This run uses the ASAP7 PDK with modified .lib files. The gates' delay, capacitance and power values were changed, so the results differ from those of the original ASAP7. The other PDK files (.lef, .gds, wire RC) are unchanged.

File: src/rtl/apb_pkg.sv
// Shared APB slave definitions: access FSM states, address alignment and strobe expansion.
package apb_pkg;

    typedef enum logic {
        IDLE   = 1'b0,
        ACCESS = 1'b1
    } apb_state_e;

    // Byte-address bits below the word index.
    localparam int ADDR_LSB   = 2;
    localparam int MAX_STRB_W = 32;

    // Expand one strobe bit per byte into a full bit mask; callers truncate to their bus width.
    function automatic logic [8*MAX_STRB_W-1:0] strb_to_mask(input logic [MAX_STRB_W-1:0] strb);
        logic [8*MAX_STRB_W-1:0] mask;
        mask = '0;
        for (int k = 0; k < MAX_STRB_W; k++) begin
            mask[8*k +: 8] = {8{strb[k]}};
        end
        return mask;
    endfunction

endpackage

File: src/rtl/apb_slave_fsm.sv
// Reusable APB slave access sequencer: tracks setup/access phases, inserts wait states,
// and flags the cycle where a transfer completes.
module apb_slave_fsm
    import apb_pkg::*;
#(
    parameter int WAIT_CYCLES = 0
) (
    input  logic PCLK,
    input  logic PRESET,
    input  logic psel_i,
    input  logic penable_i,
    output logic pready_o,
    output logic commit_o
);

    localparam int CNT_W = (WAIT_CYCLES > 0) ? $clog2(WAIT_CYCLES + 1) : 1;

    apb_state_e       state_q, state_d;
    logic [CNT_W-1:0] cnt_q,   cnt_d;

    // NOTE: sequential state uses non-blocking assignments so every flop samples pre-edge values.
    always_ff @(posedge PCLK or posedge PRESET) begin
        if (PRESET) begin
            state_q <= IDLE;
            cnt_q   <= '0;
        end else begin
            state_q <= state_d;
            cnt_q   <= cnt_d;
        end
    end

    // NOTE: defaults first, so every path assigns every output and no latch is inferred.
    always_comb begin
        state_d = state_q;
        cnt_d   = cnt_q;
        case (state_q)
            IDLE: begin
                if (psel_i && !penable_i) begin
                    state_d = ACCESS;
                    cnt_d   = CNT_W'(WAIT_CYCLES);
                end
            end
            ACCESS: begin
                if (!psel_i) begin
                    state_d = IDLE;
                end else if (cnt_q != '0) begin
                    cnt_d = cnt_q - CNT_W'(1);
                end else begin
                    state_d = IDLE;
                end
            end
            default: state_d = IDLE;
        endcase
    end

    assign pready_o = (state_q == ACCESS) && (cnt_q == '0);
    assign commit_o = psel_i && penable_i && pready_o;

endmodule

File: src/rtl/apb_reg_bank.sv
// Parametrised APB register file with byte strobes, wait states, read-only registers and PSLVERR.
// Optional privilege check on writes enabled by defining APB_REG_BANK_PROT_EN.
module apb_reg_bank
    import apb_pkg::*;
#(
    parameter int                  DATA_W      = 32,
    parameter int                  ADDR_W      = 8,
    parameter int                  NUM_REGS    = 8,
    parameter int                  WAIT_CYCLES = 0,
    parameter logic [NUM_REGS-1:0] RO_MASK     = '0,
    parameter logic [DATA_W-1:0]   RESET_VAL   = '0
) (
    input  logic                         PCLK,
    input  logic                         PRESET,
    input  logic [ADDR_W-1:0]            PADDR,
    input  logic                         PSEL,
    input  logic                         PENABLE,
    input  logic                         PWRITE,
    input  logic [DATA_W-1:0]            PWDATA,
    input  logic [DATA_W/8-1:0]          PSTRB,
`ifdef APB_REG_BANK_PROT_EN
    input  logic [2:0]                   PPROT,
`endif
    output logic [DATA_W-1:0]            PRDATA,
    output logic                         PREADY,
    output logic                         PSLVERR,
    output logic [NUM_REGS*DATA_W-1:0]   reg_q,
    input  logic [NUM_REGS*DATA_W-1:0]   ro_val
);

    localparam int IDX_W = ADDR_W - ADDR_LSB;

    logic              commit;
    logic [IDX_W-1:0]  word_idx;
    logic              in_range;
    logic              misaligned;
    logic              ro_hit;
    logic              priv_err;
    logic              access_err;
    logic              wr_commit;
    logic [DATA_W-1:0] rd_word;
    logic [DATA_W-1:0] wr_mask;

    apb_slave_fsm #(
        .WAIT_CYCLES (WAIT_CYCLES)
    ) u_fsm (
        .PCLK      (PCLK),
        .PRESET    (PRESET),
        .psel_i    (PSEL),
        .penable_i (PENABLE),
        .pready_o  (PREADY),
        .commit_o  (commit)
    );

    assign word_idx   = PADDR[ADDR_W-1:ADDR_LSB];
    assign in_range   = int'(word_idx) < NUM_REGS;
    assign misaligned = PADDR[ADDR_LSB-1:0] != '0;

    always_comb begin
        ro_hit  = 1'b0;
        rd_word = '0;
        for (int i = 0; i < NUM_REGS; i++) begin
            if (word_idx == IDX_W'(i)) begin
                ro_hit  = RO_MASK[i];
                rd_word = reg_q[i*DATA_W +: DATA_W];
            end
        end
    end

`ifdef APB_REG_BANK_PROT_EN
    assign priv_err = PWRITE && !PPROT[0];
`else
    assign priv_err = 1'b0;
`endif

    assign access_err = !in_range || misaligned || (PWRITE && ro_hit) || priv_err;
    assign PSLVERR    = PREADY && access_err;
    assign PRDATA     = (PREADY && !PWRITE && !access_err) ? rd_word : '0;
    assign wr_commit  = commit && PWRITE && !access_err;
    assign wr_mask    = DATA_W'(strb_to_mask(MAX_STRB_W'(PSTRB)));

    for (genvar i = 0; i < NUM_REGS; i++) begin : g_reg
        if (RO_MASK[i]) begin : g_ro
            assign reg_q[i*DATA_W +: DATA_W] = ro_val[i*DATA_W +: DATA_W];
        end else begin : g_rw
            logic [DATA_W-1:0] data_q, data_d;

            always_comb begin
                data_d = data_q;
                if (wr_commit && (word_idx == IDX_W'(i))) begin
                    data_d = (data_q & ~wr_mask) | (PWDATA & wr_mask);
                end
            end

            // NOTE: each register is a discrete flop bank, so it can and must take RESET_VAL on reset.
            always_ff @(posedge PCLK or posedge PRESET) begin
                if (PRESET) begin
                    data_q <= RESET_VAL;
                end else begin
                    data_q <= data_d;
                end
            end

            assign reg_q[i*DATA_W +: DATA_W] = data_q;
        end
    end

    // Writable-register slices of ro_val and the upper PPROT bits are intentionally ignored.
    logic unused_inputs;
`ifdef APB_REG_BANK_PROT_EN
    assign unused_inputs = ^{ro_val, PPROT[2:1]};
`else
    assign unused_inputs = ^ro_val;
`endif

endmodule

File: config.mk
export PLATFORM = asap7
export DESIGN_NAME = apb_reg_bank
export DESIGN_NICKNAME = d
export VERILOG_FILES = /design/src/rtl/apb_pkg.sv /design/src/rtl/apb_slave_fsm.sv /design/src/rtl/apb_reg_bank.sv
export SDC_FILE = /design/constraint.sdc
export NUM_CORES = 1
export LEC_CHECK = 0
export ABC_AREA = 1
export ABC_CLOCK_PERIOD_IN_PS = 1380
export BUFFER_PORTS_ARGS = -buffer_cell BUFx4_ASAP7_75t_R
export CAP_MARGIN = 20
export CORE_MARGIN = 1.2
export CORE_UTILIZATION = 53
export CORNER = WC
export CTS_BUF_LIST = BUFx16f_ASAP7_75t_R
export DETAILED_ROUTE_END_ITERATION = 10
export PLACE_DENSITY_LB_ADDON = 0.1
export SLEW_MARGIN = 25
export SYNTH_ARGS = -nofsm -noshare
export SYNTH_HDL_FRONTEND = slang
export SYNTH_SLANG_ARGS = --single-unit
export WC_NLDM_LIB_FILES = /design/modified/asap7sc7p5t_AO_RVT_SS_nldm_211120.lib /design/modified/asap7sc7p5t_INVBUF_RVT_SS_nldm_220122.lib /design/modified/asap7sc7p5t_OA_RVT_SS_nldm_211120.lib /design/modified/asap7sc7p5t_SIMPLE_RVT_SS_nldm_211120.lib /design/modified/asap7sc7p5t_SEQ_RVT_SS_nldm_220123.lib
File: constraint.sdc
# times in ps, capacitances in fF
create_clock -name PCLK -period 1380 [get_ports PCLK]
set_input_delay 138 -clock PCLK [delete_from_list [all_inputs] [get_ports PCLK]]
set_output_delay 138 -clock PCLK [all_outputs]
set_load 2 [all_outputs]
File: asap7_excerpts/config.mk
# Some lines of asap7/config.mk
# The design's config.mk overrides what is set with ?=.
export DONT_USE_CELLS          = *x1p*_ASAP7* *xp*_ASAP7*
export DONT_USE_CELLS          += SDF* ICG*
export IO_PLACER_H             ?= M4
export IO_PLACER_V             ?= M5
export MIN_ROUTING_LAYER       ?= M2
export MIN_CLK_ROUTING_LAYER   ?= M4
export MAX_ROUTING_LAYER       ?= M7
File: asap7_excerpts/tech.lef
# Some lines of asap7/lef/asap7_tech_1x_201209.lef
LAYER M1
  TYPE ROUTING ;
  DIRECTION VERTICAL ;
  PITCH 0.036 ;
  WIDTH 0.018 ;
END M1
LAYER M2
  TYPE ROUTING ;
  DIRECTION HORIZONTAL ;
  WIDTH 0.018 ;
  PITCH 0.045 0.036 ;
END M2
LAYER M3
  TYPE ROUTING ;
  DIRECTION VERTICAL ;
  PITCH 0.036 ;
  WIDTH 0.018 ;
END M3
LAYER M4
  TYPE ROUTING ;
  DIRECTION HORIZONTAL ;
  PITCH 0.048 ;
  WIDTH 0.024 ;
END M4
LAYER M5
  TYPE ROUTING ;
  DIRECTION VERTICAL ;
  PITCH 0.048 ;
  WIDTH 0.024 ;
END M5
LAYER M6
  TYPE ROUTING ;
  DIRECTION HORIZONTAL ;
  PITCH 0.064 ;
  WIDTH 0.032 ;
END M6
LAYER M7
  TYPE ROUTING ;
  DIRECTION VERTICAL ;
  PITCH 0.064 ;
  WIDTH 0.032 ;
  TYPE ROUTING ;
  DIRECTION VERTICAL ;
END M7
# Some lines of asap7/lef/asap7sc7p5t_28_R_1x_220121a.lef
SITE asap7sc7p5t
  CLASS CORE ;
  SIZE 0.054 BY 0.270 ;
END asap7sc7p5t
File: asap7_excerpts/setRC.tcl
# Some lines of asap7/setRC.tcl
# Resistance in kohm and capacitance in fF, per um of wire. Final timing uses extracted values instead.
set_layer_rc -layer M2 -resistance 4.62311E-02 -capacitance 1.84542E-01
set_layer_rc -layer M3 -resistance 3.63251E-02 -capacitance 1.53955E-01
set_layer_rc -layer M4 -resistance 2.03083E-02 -capacitance 1.89434E-01
set_layer_rc -layer M5 -resistance 1.93005E-02 -capacitance 1.71593E-01
set_layer_rc -layer M6 -resistance 1.18619E-02 -capacitance 1.76146E-01
set_layer_rc -layer M7 -resistance 1.25311E-02 -capacitance 1.47030E-01
set_wire_rc -signal -resistance 3.23151E-02 -capacitance 1.73323E-01
set_wire_rc -clock -resistance 5.13971E-02 -capacitance 1.44549E-01
File: asap7_excerpts/modified/cells.lib
/* Modified .lib (not the original ASAP7 values) */
/* An excerpt, not the whole library; the values are the modified ones that the flow read. Cells:
   for some kinds of gate, the type with the most total area after synthesis of the first run. Some
   cells of the worst setup path after layout of the first run are included. Delay tables are given
   for some arcs of that path, cut to the rows and columns near its slews and loads. The other
   tables are samples, cut to their first index points. Units and nominal conditions, the same in
   each file, are given once. Other cells, attributes and tables are omitted. */
/* /design/modified/asap7sc7p5t_INVBUF_RVT_SS_nldm_220122.lib (modified) */
library (asap7sc7p5t_INVBUF_RVT_SS_nldm_211120) {
  delay_model : table_lookup;
  capacitive_load_unit (1,ff);
  leakage_power_unit : "1pW";
  time_unit : "1ps";
  voltage_unit : "1V";
  nom_voltage : 0.63;
  lu_table_template (delay_template_7x7_x1) {
    variable_1 : input_net_transition;
    variable_2 : total_output_net_capacitance;
  }
  power_lut_template (power_template_7x7_x1) {
    variable_1 : input_transition_time;
    variable_2 : total_output_net_capacitance;
  }
  cell (BUFx2_ASAP7_75t_R) {
    area : 0.0729;
    leakage_power () {
      value : 2564.82;
    }
    pin (Y) {
      direction : output;
      function : "A";
    }
    pin (A) {
      direction : input;
      capacitance : 0.4052;
      rise_capacitance : 0.4052;
      fall_capacitance : 0.4051;
    }
  }
  cell (BUFx3_ASAP7_75t_R) {
    area : 0.08748;
    pin (Y) {
      direction : output;
      function : "A";
      timing () {
        related_pin : "A";
        timing_sense : positive_unate;
        timing_type : combinational;
        cell_rise (delay_template_7x7_x1) {
          index_1 ("80, 160");
          index_2 ("23.04, 46.08");
          values ( \
            "97.3253, 149.636", \
            "112.35, 164.43" \
          );
        }
      }
    }
    pin (A) {
      direction : input;
      capacitance : 0.470166;
      rise_capacitance : 0.470125;
      fall_capacitance : 0.470166;
    }
  }
  cell (BUFx4_ASAP7_75t_R) {
    area : 0.10206;
    pin (Y) {
      direction : output;
      function : "A";
      timing () {
        related_pin : "A";
        timing_sense : positive_unate;
        timing_type : combinational;
        cell_fall (delay_template_7x7_x1) {
          index_1 ("10, 20");
          index_2 ("2.88, 5.76");
          values ( \
            "43.8303, 49.7129", \
            "47.5394, 53.4328" \
          );
        }
      }
    }
    pin (A) {
      direction : input;
      capacitance : 0.409108;
      rise_capacitance : 0.409108;
      fall_capacitance : 0.408508;
    }
  }
  cell (INVx1_ASAP7_75t_R) {
    area : 0.04374;
    leakage_power () {
      value : 742.516;
    }
    pin (Y) {
      direction : output;
      function : "!A";
      timing () {
        related_pin : "A";
        timing_sense : negative_unate;
        timing_type : combinational;
        cell_fall (delay_template_7x7_x1) {
          index_1 ("20, 40");
          index_2 ("0.72, 1.44, 2.88");
          values ( \
            "12.9217, 16.7453, 23.5309", \
            "17.424, 22.8275, 30.9665" \
          );
        }
      }
      internal_power () {
        related_pin : "A";
        rise_power (power_template_7x7_x1) {
          index_1 ("5, 10, 20");
          index_2 ("0.72, 1.44, 2.88");
          values ( \
            "0.0795791, 0.0808076, 0.0816809", \
            "0.0773042, 0.0790553, 0.0800847", \
            "0.0746976, 0.0759082, 0.0771983" \
          );
        }
      }
    }
    pin (A) {
      direction : input;
      capacitance : 0.584554;
      rise_capacitance : 0.584554;
      fall_capacitance : 0.583893;
    }
  }
}
/* /design/modified/asap7sc7p5t_OA_RVT_SS_nldm_211120.lib (modified) */
library (asap7sc7p5t_OA_RVT_SS_nldm_211120) {
  lu_table_template (delay_template_7x7_x1) {
    variable_1 : input_net_transition;
    variable_2 : total_output_net_capacitance;
  }
  power_lut_template (power_template_7x7_x1) {
    variable_1 : input_transition_time;
    variable_2 : total_output_net_capacitance;
  }
  cell (OAI21x1_ASAP7_75t_R) {
    area : 0.11664;
    leakage_power () {
      value : 2787.45;
    }
    pin (Y) {
      direction : output;
      function : "(!A1 * !A2) + (!B)";
      timing () {
        related_pin : "A2";
        timing_sense : negative_unate;
        timing_type : combinational;
        cell_rise (delay_template_7x7_x1) {
          index_1 ("20, 40, 80");
          index_2 ("0.72, 1.44, 2.88");
          values ( \
            "17.4, 21.6735, 30.1018", \
            "21.1747, 26.0076, 34.8426", \
            "26.2419, 32.3374, 42.8118" \
          );
        }
      }
      internal_power () {
        related_pin : "B";
        when : "(!A1 * A2)";
        rise_power (power_template_7x7_x1) {
          index_1 ("5, 10, 20");
          index_2 ("0.72, 1.44");
          values ( \
            "0.203044, 0.205585", \
            "0.199435, 0.20197", \
            "0.194568, 0.197983" \
          );
        }
      }
    }
    pin (A1) {
      direction : input;
      capacitance : 0.843157;
      rise_capacitance : 0.843157;
      fall_capacitance : 0.835154;
    }
    pin (A2) {
      direction : input;
      capacitance : 0.716981;
      rise_capacitance : 0.716981;
      fall_capacitance : 0.715449;
    }
    pin (B) {
      direction : input;
      capacitance : 0.957399;
      rise_capacitance : 0.956645;
      fall_capacitance : 0.957399;
    }
  }
}
/* /design/modified/asap7sc7p5t_SIMPLE_RVT_SS_nldm_211120.lib (modified) */
library (asap7sc7p5t_SIMPLE_RVT_SS_nldm_211120) {
  lu_table_template (delay_template_7x7_x1) {
    variable_1 : input_net_transition;
    variable_2 : total_output_net_capacitance;
  }
  cell (AND3x1_ASAP7_75t_R) {
    area : 0.08748;
    leakage_power () {
      value : 1703.81;
    }
    pin (Y) {
      direction : output;
      function : "(A * B * C)";
      timing () {
        related_pin : "A";
        timing_sense : positive_unate;
        timing_type : combinational;
        cell_rise (delay_template_7x7_x1) {
          index_1 ("5, 10, 20");
          index_2 ("0.72, 1.44");
          values ( \
            "32.0394, 37.8678", \
            "33.2488, 39.0428", \
            "36.021, 41.8321" \
          );
        }
      }
    }
    pin (A) {
      direction : input;
      capacitance : 0.488315;
      rise_capacitance : 0.486871;
      fall_capacitance : 0.488315;
    }
    pin (B) {
      direction : input;
      capacitance : 0.454908;
      rise_capacitance : 0.454908;
      fall_capacitance : 0.446766;
    }
    pin (C) {
      direction : input;
      capacitance : 0.454205;
      rise_capacitance : 0.454205;
      fall_capacitance : 0.444489;
    }
  }
  cell (NAND2x1_ASAP7_75t_R) {
    area : 0.08748;
    leakage_power () {
      value : 979.104;
    }
    pin (Y) {
      direction : output;
      function : "(!A) + (!B)";
      timing () {
        related_pin : "B";
        timing_sense : negative_unate;
        timing_type : combinational;
        cell_fall (delay_template_7x7_x1) {
          index_1 ("40, 80");
          index_2 ("0.72, 1.44, 2.88");
          values ( \
            "17.2698, 22.2072, 29.98", \
            "22.1065, 28.8795, 39.6276" \
          );
        }
      }
    }
    pin (A) {
      direction : input;
      capacitance : 0.786164;
      rise_capacitance : 0.786164;
      fall_capacitance : 0.758557;
    }
    pin (B) {
      direction : input;
      capacitance : 0.785777;
      rise_capacitance : 0.785699;
      fall_capacitance : 0.785777;
    }
  }
  cell (NOR2x1_ASAP7_75t_R) {
    area : 0.08748;
    leakage_power () {
      value : 1514.83;
    }
    pin (Y) {
      direction : output;
      function : "(!A * !B)";
      timing () {
        related_pin : "A";
        timing_sense : negative_unate;
        timing_type : combinational;
        cell_rise (delay_template_7x7_x1) {
          index_1 ("40, 80, 160");
          index_2 ("1.44, 2.88");
          values ( \
            "38.2346, 51.6102", \
            "46.5503, 62.5543", \
            "56.1681, 77.1981" \
          );
        }
      }
      timing () {
        related_pin : "B";
        timing_sense : negative_unate;
        timing_type : combinational;
        cell_fall (delay_template_7x7_x1) {
          index_1 ("40, 80, 160");
          index_2 ("0.72, 1.44");
          values ( \
            "28.2188, 35.3483", \
            "38.2146, 48.2524", \
            "52.661, 66.3527" \
          );
        }
      }
    }
    pin (A) {
      direction : input;
      capacitance : 0.855587;
      rise_capacitance : 0.830914;
      fall_capacitance : 0.855587;
    }
    pin (B) {
      direction : input;
      capacitance : 0.869645;
      rise_capacitance : 0.869645;
      fall_capacitance : 0.868077;
    }
  }
  cell (TIEHIx1_ASAP7_75t_R) {
    area : 0.04374;
    leakage_power () {
      value : 0.947957;
    }
    pin (H) {
      direction : output;
      function : "1";
    }
  }
}
/* /design/modified/asap7sc7p5t_SEQ_RVT_SS_nldm_220123.lib (modified) */
library (asap7sc7p5t_SEQ_RVT_SS_nldm_220123) {
  lu_table_template (delay_template_7x7) {
    variable_1 : input_net_transition;
    variable_2 : total_output_net_capacitance;
  }
  power_lut_template (passive_power_template_7x1) {
    variable_1 : input_transition_time;
  }
  cell (DFFASRHQNx1_ASAP7_75t_R) {
    area : 0.37908;
    leakage_power () {
      value : 3283.6;
    }
    pin (QN) {
      direction : output;
      function : "IQN";
      timing () {
        related_pin : "CLK";
        timing_sense : non_unate;
        timing_type : rising_edge;
        cell_rise (delay_template_7x7) {
          index_1 ("5, 10");
          index_2 ("0.72, 1.44");
          values ( \
            "106.33, 117.794", \
            "108.927, 120.412" \
          );
        }
      }
    }
    pin (CLK) {
      direction : input;
      capacitance : 0.386244;
      rise_capacitance : 0.386244;
      fall_capacitance : 0.385722;
      internal_power () {
        when : "(!D * !RESETN * !SETN * !QN)";
        rise_power (passive_power_template_7x1) {
          index_1 ("5, 10");
          values ( \
            "0.212268, 0.210696" \
          );
        }
      }
    }
    pin (D) {
      direction : input;
      capacitance : 0.469752;
      rise_capacitance : 0.469752;
      fall_capacitance : 0.464307;
    }
    pin (RESETN) {
      direction : input;
      capacitance : 0.626582;
      rise_capacitance : 0.626582;
      fall_capacitance : 0.623949;
    }
    pin (SETN) {
      direction : input;
      capacitance : 0.913505;
      rise_capacitance : 0.913505;
      fall_capacitance : 0.913051;
    }
    ff (IQN,IQNN) {
      clear : "!SETN";
      clocked_on : "CLK";
      next_state : "!D";
      preset : "!RESETN";
    }
  }
}
(results with the modified .lib)
# The excerpt's cells in the synthesized netlist of the first run
[synth_cell_usage]
columns = ["cell_type", "count", "area_um2"]
rows = [
  ["DFFASRHQNx1", 257, 97.424],
  ["OAI21x1", 577, 67.301],
  ["INVx1", 402, 17.583],
  ["NAND2x1", 100, 8.748],
  ["NOR2x1", 61, 5.336],
  ["BUFx2", 41, 2.989],
  ["BUFx3", 34, 2.974],
  ["AND3x1", 3, 0.262],
  ["BUFx4", 1, 0.102],
  ["TIEHIx1", 1, 0.044],
  ["other types (13)", 184, 26.798],
  ["all cells", 1661, 229.562],
]

# Worst setup path after layout of the first run, arc by arc
# Loads are pin plus wire capacitance. Wire resistance can move a delay away from a plain table lookup.
[layout_launch]
path_type = "input to output"
input_arrival_ps = 138.0
[layout_arcs]
columns = ["cell_type", "arc", "edges", "wire_delay_in_ps", "input_slew_ps", "output_load_fF", "cell_delay_ps", "t_out_ps"]
rows = [
  ["BUFx4", "A->Y", "rise->rise", 0.0, 0.1, 3.19, 34.3, 172.3],
  ["NOR2x2", "A->Y", "rise->fall", 0.4, 23.3, 8.41, 48.6, 221.3],
  ["NAND3x1", "B->Y", "fall->rise", 0.7, 71.9, 6.91, 80.1, 302.2],
  ["BUFx3", "A->Y", "rise->rise", 1.6, 121.0, 23.74, 103.7, 407.5],
  ["NOR2x1", "B->Y", "rise->fall", 5.8, 135.3, 0.88, 50.9, 464.2],
  ["NOR2x1", "A->Y", "fall->rise", 0.0, 51.2, 1.81, 44.1, 508.3],
  ["NAND2x1", "B->Y", "rise->fall", 0.4, 52.2, 1.00, 20.9, 529.6],
  ["OAI21x1", "A2->Y", "fall->rise", 0.1, 23.0, 0.75, 18.1, 547.8],
  ["INVx1", "A->Y", "rise->fall", 0.1, 22.0, 0.80, 13.8, 561.7],
  ["BUFx4", "A->Y", "fall->fall", 0.1, 13.5, 2.15, 43.6, 605.4],
]
[layout_path_end]
t_arrival_ps = 605.6
t_required_ps = 1242.0
setup_slack_ps = 636.4

(results with the modified .lib)
==> results.cfg, run 1 <==
[placement]
port_buffers = 338
dp_cells = 2352
post-place-ws_ps = 552.6
place.gp.congestion = 0.5607
dpl-instance-area_um2 = 275.6
post-dp-hpwl_um = 4656

[route]
routed_wl_um = 6505
antenna_left = 0
wire_per_inst_um = 2.731
drt_pass1_iterations = 4
vias = 17810
drt_iter0_drc = 263
via_per_inst = 7.475
post-route-drc-count = 0

[power]
vdd.ir_drop.worst_mv = 0.6706
power_density_mw_per_mm2 = 901.7
power_leakage_nw = 5013

[timing]
hold_violations = 0
period_share_pct = 53.88
fin_crit_ps = 743.6
timing.hold.ws_ps = 60.52
setup_viol = 0
fin_worst_skew_ps = 6.297
fmax_ghz = 1.345
rsz0062_at_grt = false
report.final.slew_viol_count = 0
maxSlewHeadroom_pct = 26.26
tightestPinTransition_ps = 236.0
setup_tns_ps = 0
layout_setup_ws_ps = 636.4

[grt]
grt_usage_pct = 14.39
grt_pass1_vias = 15950
grt_pass1_wl_um = 9619
grt_overflow = 0
grt_max_degree = 77

[logic_synthesis]
synth_area_um2 = 229.6
yosys_warnings = 1
ys_seq_area_share_pct = 42.44
synth_cells = 1661
netlist-cell-type-count = 23
syn_avg_cell_area_um2 = 0.1382
ys_ff_latch = 257

[floorplan]
die-width_um = 23.21
fp.coreArea_um2 = 425.5
die-area_um2 = 538.8
top_level_ports = 595
die_h_um = 23.21
initial_core_util_pct = 53.95
num_rows = 76

[layout]
syn_to_final_growth_pct = 22.95
instances_no_fill = 2382
stdcell_area_um2 = 282.2
final_net_count = 2525
n_antenna_cell = 0
drive_gt1_share_pct = 21.97

[critical_path]
r2r_slack_ps = 713
start_kind = input pin
cpMaxStageDelayCell = BUFx3
slowest_delay_ps = 104
critical_path_required_ps = 1242
worstReg2RegEnd = g_reg[6].g_rw.data_q[2]
critPathArrivalTime_ps = 606
timing.rr.start = u_fsm.state_q
cp_cell_sequence = BUFx4 -> NOR2x2 -> NAND3x1 -> BUFx3 -> NOR2x1 -> NOR2x1 -> NAND2x1 -> OAI21x1 -> INVx1 -> BUFx4
path_class = in2out
crit_path_end_kind = primary output
rr_worst_depth = 7
worstPathMaxFanout = 19

[clock_tree]
clockRootBuffer = BUFx16f
cts_hold_buf = 0
clock_sinks = 257
cts_tree = done
cts_resized = 0
cts_max_level = 1
cts_made_buffers = 18
clock_path_buffers = 3
worstSkewPairLatency_ps = 99
cts_setup_buffers = 0
clk_pin_slew_ps = 20

[outcome]
outcome = completed

[worst_hold_path]
min-delay-path-class = in2async

[job]
max-cap-violations = 0
## worst max path at each step
stage / from / endpoint / slack, ps / cells after the start
CTS: PADDR[5] / PRDATA[17] / 640 / 10
global placement: PADDR[5] / g_reg[1].g_rw.data_q[21] / 550 / 9
global route: PADDR[5] / PRDATA[17] / 620 / 10
floorplan: PRESET / g_reg[0].g_rw.data_q[0] / 138 / 1
finish: PADDR[5] / PRDATA[17] / 636 / 10
detailed placement: PADDR[7] / g_reg[3].g_rw.data_q[4] / 553 / 11
## per-stage QoR
stage	total power [mW]	utilization, %
2_1_floorplan	0.1156	-
3_3_place_gp	0.1226	64.54
3_5_place_dp	0.1228	64.76
4_1_cts	0.2538	66.33
5_1_grt	0.2606	66.33
6_report	0.2545	66.33
## flip-flops by register name, summed over array words and instances, names as in the netlist
register,cells
g.g_rw.data_q,256
u_fsm.state_q,1
## cells in the final DEF, fill, tap and decap left out
master	Yosys	routed
BUFx12f	2	1
AND2x4	1	1
NAND2x1	100	100
NOR2x2	4	4
OAI21x1	577	577
BUFx16f	0	20
TIEHIx1	1	257
BUFx6f	7	5
NAND2x2	22	22
BUFx4	1	338
OA21x2	32	32
INVx3	0	5
AND2x2	1	1
NAND3x2	16	16
NAND3x1	19	19
BUFx3	34	23
DFFASRHQNx1	257	257
NOR2x1	61	61
INVx2	15	17
INVx4	0	2
AND3x1	3	3
INVx1	402	404
OAI22x1	62	62
AND3x2	1	1
BUFx4f	2	2
## per-layer routing
layer,global-route usage [%],up-vias,wire length (um)
M7,0,-,0
M6,0,0,0
M5,2.526,0,204
M4,4.058,228,895
M3,30.37,1405,3266
M2,33.26,10070,2138
M1,-,6106,-
## cell usage after synthesis
| master | number | share of area (%) |
|---|---|---|
| BUFx4 | 1 | 0.044 |
| NAND3x1 | 19 | 1.3 |
| AND3x2 | 1 | 0.044 |
| BUFx6f | 7 | 0.44 |
| NAND2x2 | 22 | 1.4 |
| BUFx4f | 2 | 0.10 |
| INVx1 | 402 | 7.7 |
| NAND2x1 | 100 | 3.8 |
| DFFASRHQNx1 | 257 | 42 |
| NAND3x2 | 16 | 2.0 |
| AND3x1 | 3 | 0.11 |
| NOR2x2 | 4 | 0.25 |
| TIEHIx1 | 1 | 0.019 |
| NOR2x1 | 61 | 2.3 |
| BUFx2 | 41 | 1.3 |
| BUFx12f | 2 | 0.23 |
| AND2x4 | 1 | 0.064 |
| AND2x2 | 1 | 0.038 |
| OAI21x1 | 577 | 29 |
| OAI22x1 | 62 | 3.9 |
| INVx2 | 15 | 0.38 |
| OA21x2 | 32 | 1.4 |
| BUFx3 | 34 | 1.3 |
## where the power goes
part / switching [mW] / internal, mW / leakage [nW]
clock: 0.0574 / 0.0758 / 189
combinational: 0.0189 / 0.00415 / 4450
sequential: 0.0000474 / 0.0932 / 377
total: 0.0764 / 0.173 / 5010
## layout make-up
cell class                 count  area (um2)
clock buffer                  19       6.094
clock inverter                11      0.5832
fill                        2322       143.3
inverter                     417       18.62
multi-input combinational    899       105.8
sequential                   257       97.42
tap                          152       4.432
tie                          257       11.24
timing repair buffer         370       38.05
## critical path, delay by kind of cell
kind	cells	cell delay (ps)
buf+inv	4	195
compound gates	1	18
simple gates	5	245
## cell families after synthesis
kind of cell / after synthesis / synth area share, %
other cells: 1 / 0.01905
buf+inv: 504 / 11.46
simple gates: 228 / 11.41
flops: 257 / 42.44
compound gates: 671 / 34.68
No activity file was read; power rests on OpenSTA's default activity.
==> inputs of run 2 (changes only) <==
ABC_AREA = 0   (was 1)
ABC_CLOCK_PERIOD_IN_PS = 619   (was 1380)
CORE_UTILIZATION = 48   (was 53)
clock period = 619 ps   (was 1380 ps; I/O delays follow)
(results with the modified .lib)
==> run 2 against run 1 <==
  * Cell area shrank 7.2%
  * Count of clock-buffer cells in the layout is the same
  * Critical endpoint is now PRDATA[6]
  * Highest routed layer is now M6
  * Critical path depth down 4
  * Final cell count shrank 7.5%
  * Critical path type is now reg2out
==> results.cfg, run 2 <==
[floorplan]
initial_core_util_pct = 49.03
die-area_um2 = 580.5
top_level_ports = 595
fp.coreArea_um2 = 460.7
die_h_um = 24.09
num_rows = 79
die-width_um = 24.09

[logic_synthesis]
async_flop_share_pct = 100.0
synthTopCellsByCount = 378 x BUFx2, 275 x AO21x1, 261 x INVx1
synth_comb_area_leader = compound AO/OA/AOI/OAI gates
yosys.area.top_type = DFFASRHQNx1
synth-compound-area-share_pct = 29.62
netlist-cell-type-count = 23
ys_ff_latch = 257
ys_top_cells_by_area = DFFASRHQNx1 43%, BUFx2 12%, OA21x2 12%
synth_top_cell_area_share_pct = 43.12
ys_seq_area_share_pct = 43.12
syn_avg_cell_area_um2 = 0.1292
synth-simple-area-share_pct = 9.416
yosys.cell_count.top_type = BUFx2
yosys.area_share.xor_xnor_pct = 0
synth_area_um2 = 225.9
synthAdderAreaFrac_pct = 0
synth_cells = 1748
synth_ff_type = DFFASRHQNx1
yosys_warnings = 1

[route]
drt_pass1_iterations = 4
routed_wl_um = 6513
vias = 17850
antenna_left = 0
wire_per_inst_um = 2.955
via_per_inst = 8.098
post-route-drc-count = 0
drt_iter0_drc = 465

[placement]
port_buffers = 338
dp_cells = 2162
post-dp-hpwl_um = 4465
dpl-instance-area_um2 = 253.2
place.gp.congestion = 0.5747

[power]
power_leakage_nw = 4713
power_density_mw_per_mm2 = 2152
vdd.ir_drop.worst_mv = 2.138

[critical_path]
timing.rr.start = u_fsm.state_q
start_kind = flop
path_class = reg2out
r2r_slack_ps = 53
critical_path_required_ps = 557
worstPathMaxFanout = 8
crit_path_start = u_fsm.state_q
crit_path_end_kind = primary output
critPathArrivalTime_ps = 545

[job]
max-cap-violations = 0

[layout]
syn_to_final_growth_pct = 15.91
largest_register_ffs = 256
n_antenna_cell = 0
final_cell_mix = 324 x BUFx4, 275 x AO21x1, 263 x INVx1
stdcell_area_um2 = 261.9
layout_commonest_cell = BUFx4
final_net_count = 2339
top_regs = g.g_rw.data_q x256, u_fsm.state_q x1
instances_no_fill = 2204
max_flop_register = g.g_rw.data_q
drive_gt1_share_pct = 35.09

[timing]
setup_tns_ps = 0
setup_viol = 0
fmax_ghz = 1.647
report.final.slew_viol_count = 0
period_share_pct = 98.10
fin_crit_ps = 607.3
tightestPinTransition_ps = 200.0
fin_worst_skew_ps = 5.453
maxSlewHeadroom_pct = 37.49
hold_violations = 0

[grt]
grt_max_degree = 77
grt_overflow = 0
grt_pass1_wl_um = 9470
grt_usage_pct = 12.82
grt_pass1_vias = 15430

[clock_tree]
cts_max_level = 1
worstSkewPairLatency_ps = 98
clk_pin_slew_ps = 21
cts_tree = done
clock_path_buffers = 3
clockRootBuffer = BUFx16f
cts_made_buffers = 19
clock_sinks = 257

[worst_hold_path]
min-delay-path-class = in2reg
min_from = PWDATA[5]

[outcome]
outcome = completed
-- run 2: cell count changes in the layout (fill, tap and decap cells not counted), moves of 68 or more --
cell and delta:
AO21x1 +275, AND5x1 +71, OA21x2 +225, OAI21x1 -577, NAND2x1 -68, INVx1 -141
-- run 2: logic make-up (layout without fill, tap and decap cells) --
| logic type | after synthesis | count (layout) |
|---|---|---|
| AO/OA/AOI/OAI | 641 | 641 |
| buffers and inverters | 647 | 689 |
| flip-flops | 257 | 257 |
| other | 1 | 257 |
| AND/OR/NAND/NOR | 202 | 202 |
-- run 2: layout make-up --
type | count | area (um2)
tap | 158 | 4.607
multi-input combinational | 843 | 88.19
timing repair buffer | 395 | 41.67
fill | 2544 | 198.9
sequential | 257 | 97.42
clock buffer | 19 | 6.094
clock inverter | 14 | 1.079
tie | 257 | 11.24
inverter | 261 | 11.55
-- run 2: layer usage --
layer	up-vias	routed length, um	global-route usage [%]	part of all wire (%)
M5	2	239	2.777	3.7
M2	9995	2277	29.96	35
M6	0	1	0	0.015
M7	-	0	0	0
M1	6033	-	-	-
M3	1556	3111	25.75	48
M4	262	884	4.443	14
-- run 2: report_power, final --
part	leakage [nW]	switching [mW]	internal (mW)	total, mW
Sequential	377	0.000112	0.208	0.208
Combinational	4140	0.0355	0.0108	0.0505
Clock	194	0.134	0.171	0.305
Total	4710	0.169	0.390	0.564
-- run 2: worst max-delay path, stage by stage, from the launching register on --
cell	delay [ps]
DFFASRHQNx1	128
OR4x1	108
BUFx6f	46
BUFx12f	34
AOI21x1	39
OA31x2	51
BUFx4f	29
-- run 2: stage by stage --
stage	setup slack (ps)	hold slack (ps)	util, %	total power [mW]
floorplan	25.42	56.25	-	0.2427
global placement	43.33	98.74	54.96	0.2618
detailed placement	45.49	99.98	54.96	0.2621
CTS	1.191	0.5976	56.60	0.5635
global route	-2.168	0.5954	56.84	0.5790
finish	11.74	4.173	56.84	0.5636
-- run 2: worst paths after layout --
| path | to | cells past startpoint |
|---|---|---|
| worst min register to register | g_reg[4].g_rw.data_q[21] | 3 |
| worst min-delay path | g_reg[4].g_rw.data_q[5] | 2 |
| min in group asynchronous | g_reg[2].g_rw.data_q[29] | 3 |
| worst max register to register | g_reg[0].g_rw.data_q[18] | 7 |
| max in group asynchronous | g_reg[5].g_rw.data_q[14] | 4 |
| worst max-delay path | PRDATA[6] | 6 |
-- run 2: what timing repair did --
item	4_1_cts	5_1_grt
resized for setup	0	24
endpoints found under the setup margin	32	32
pin swaps	1	1
endpoints found under the hold margin	74	0
cloned	0	2
hold buffers	4	0
setup buffers	1	2
==> inputs of run 3 (changes only) <==
CORE_UTILIZATION = 45   (was 48)
(results with the modified .lib)
==> run 3 against run 2 <==
  * The run now ends with setup timing unresolved
  * Sequential share of layout area barely moved
  * Die area rose by 6.0%
  * Clock power fell by 2%
  * Worst setup slack got worse by 13 ps
  * Sequential power barely moved
  * Clock skew rose by 1.7 ps
  * Via count fell by 0.59%
  * Power fell by 0.68%
  * Non-clock buffer count rose by 3
  * Combinational power rose by 1%
==> results.cfg, run 3 (synthesis results as in run 2) <==
[critical_path]
worstReg2RegEnd = g_reg[0].g_rw.data_q[2]
crit_path_end_kind = primary output
critical_path_required_ps = 557
slowest_delay_ps = 133
start_kind = flop
timing.rr.start = u_fsm.state_q
critPathArrivalTime_ps = 558
cp_cell_sequence = OR4x1 -> BUFx6f -> BUFx6f -> AOI21x1 -> OA31x2 -> BUFx4
cpMostUsedCell = BUFx6f
cpMaxStageDelayCell = DFFASRHQNx1
r2r_slack_ps = 49
worstPathMaxFanout = 8
rr_worst_depth = 6
path_class = reg2out

[timing]
fmax_ghz = 1.613
period_share_pct = 100.1
hold_violations = 0
maxSlewHeadroom_pct = 41.63
report.final.slew_viol_count = 0
layout_setup_ws_ps = -0.8728
fin_crit_ps = 619.9
rsz0062_at_grt = true
fin_worst_skew_ps = 7.156
tightestPinTransition_ps = 186.8
setup_viol = 2

[grt]
grt_pass1_vias = 15250
grt_overflow = 0
grt_max_degree = 73
grt_usage_pct = 12.37
grt_pass1_wl_um = 9505

[clock_tree]
cts_tree = done
cts_max_level = 1
worstSkewPairLatency_ps = 99
clockRootBuffer = BUFx16f
clock_path_buffers = 3
clk_pin_slew_ps = 22
clock_sinks = 257
cts_made_buffers = 19

[placement]
place.gp.congestion = 0.5776
port_buffers = 338
dpl-instance-area_um2 = 253.7
post-dp-hpwl_um = 4622

[route]
drt_iter0_drc = 409
vias = 17740
routed_wl_um = 6610
post-route-drc-count = 0
via_per_inst = 8.032
antenna_left = 0
drt_pass1_iterations = 4
wire_per_inst_um = 2.992

[layout]
final_net_count = 2342
syn_to_final_growth_pct = 16.02
n_fill_cell = 2677
top_regs = g.g_rw.data_q x256, u_fsm.state_q x1
layout_commonest_cell = BUFx4
largest_register_ffs = 256
stdcell_area_um2 = 262.1
final_cell_mix = 321 x BUFx4, 275 x AO21x1, 263 x INVx1
n_antenna_cell = 0
fin_util_pct = 52.96
drive_gt1_share_pct = 35.06
max_flop_register = g.g_rw.data_q

[power]
power_density_mw_per_mm2 = 2135
power_leakage_nw = 4754
vdd.ir_drop.worst_mv = 1.524

[floorplan]
die_h_um = 24.81
initial_core_util_pct = 45.64
top_level_ports = 595
die-width_um = 24.81
num_rows = 82
fp.coreArea_um2 = 495.0
die-area_um2 = 615.3

[worst_hold_path]
min_from = PWDATA[16]
min-delay-path-class = in2reg
min_to = g_reg[1].g_rw.data_q[16]
whs_path_depth = 2

[outcome]
outcome = complete, but fails checks
violations = setup timing

[job]
max-cap-violations = 0
## run 3: cell count changes in the layout (fill, tap and decap cells not counted), sizes merged
| cell | before | now |
|---|---|---|
| CKINVDC | 1 | 0 |
| INV | 274 | 271 |
| BUF | 414 | 417 |
## run 3: worst max-delay path: cells and delay by family, from the launching register on
| kind | cells | cell delay [ps] |
|---|---|---|
| buf+inv | 3 | 128 |
| simple gates | 1 | 115 |
| flops | 1 | 133 |
| compound gates | 2 | 80 |
## run 3: area by class of cell
type	instances	area (um2)	share of cell area, %
clock buffers	19	6.094	2.325
clock inverters	10	0.6124	0.2336
inverters	261	11.55	4.405
multi-input cells	843	88.19	33.65
flip-flops and latches	257	97.42	37.17
well taps	164	4.782	1.824
tie cells	257	11.24	4.289
repair buffers	398	42.22	16.11
## run 3: where the power goes
group	internal, mW	switching (mW)	leakage [nW]
Sequential	0.208	0.000120	377
Combinational	0.0110	0.0357	4190
Clock	0.170	0.130	191
Total	0.389	0.166	4750
## run 3: worst max-delay path by stage
| stage | start | cells after the start | endpoint |
|---|---|---|---|
| after global placement | PADDR[3] | 8 | PRDATA[8] |
| final | u_fsm.state_q | 6 | PRDATA[20] |
| after floorplan | PRESET | 1 | g_reg[0].g_rw.data_q[0] |
| after global routing | u_fsm.state_q | 6 | PRDATA[18] |
| after detailed placement | PADDR[3] | 8 | PRDATA[8] |
| after CTS | u_fsm.state_q | 6 | PRDATA[24] |
## run 3: stage by stage
stage               TNS (ps)  cells  hold WS (ps)  power [mW]  worst slack, ps
floorplan                  0   2004         56.25      0.2427            25.42
global route          -372.0   2209         2.090      0.5733           -18.38
finish                -1.493   2209         6.466      0.5597          -0.8728
detailed placement         0   2173         98.58      0.2630            20.80
global placement           0   2173         98.79      0.2627            23.44
CTS                  -0.1850   2208         2.225      0.5592          -0.1850
## run 3: per-layer routing
metal / global-route usage (%) / vias up / wire length (um)
M1: - / 6035 / -
M2: 29.05 / 10030 / 2423
M3: 24.38 / 1436 / 3121
M4: 4.408 / 240 / 805
M5: 2.915 / 0 / 259
M6: 0 / 0 / 0
M7: 0 / - / 0
## run 3: timing repair
action / CTS / global route
hold endpoints to repair: 69 / 0
setup buffers: 2 / 0
gates cloned: 1 / 1
pin swaps: 1 / 1
setup endpoints to repair: 32 / 32
hold buffers: 3 / 0
resized for setup: 6 / 34
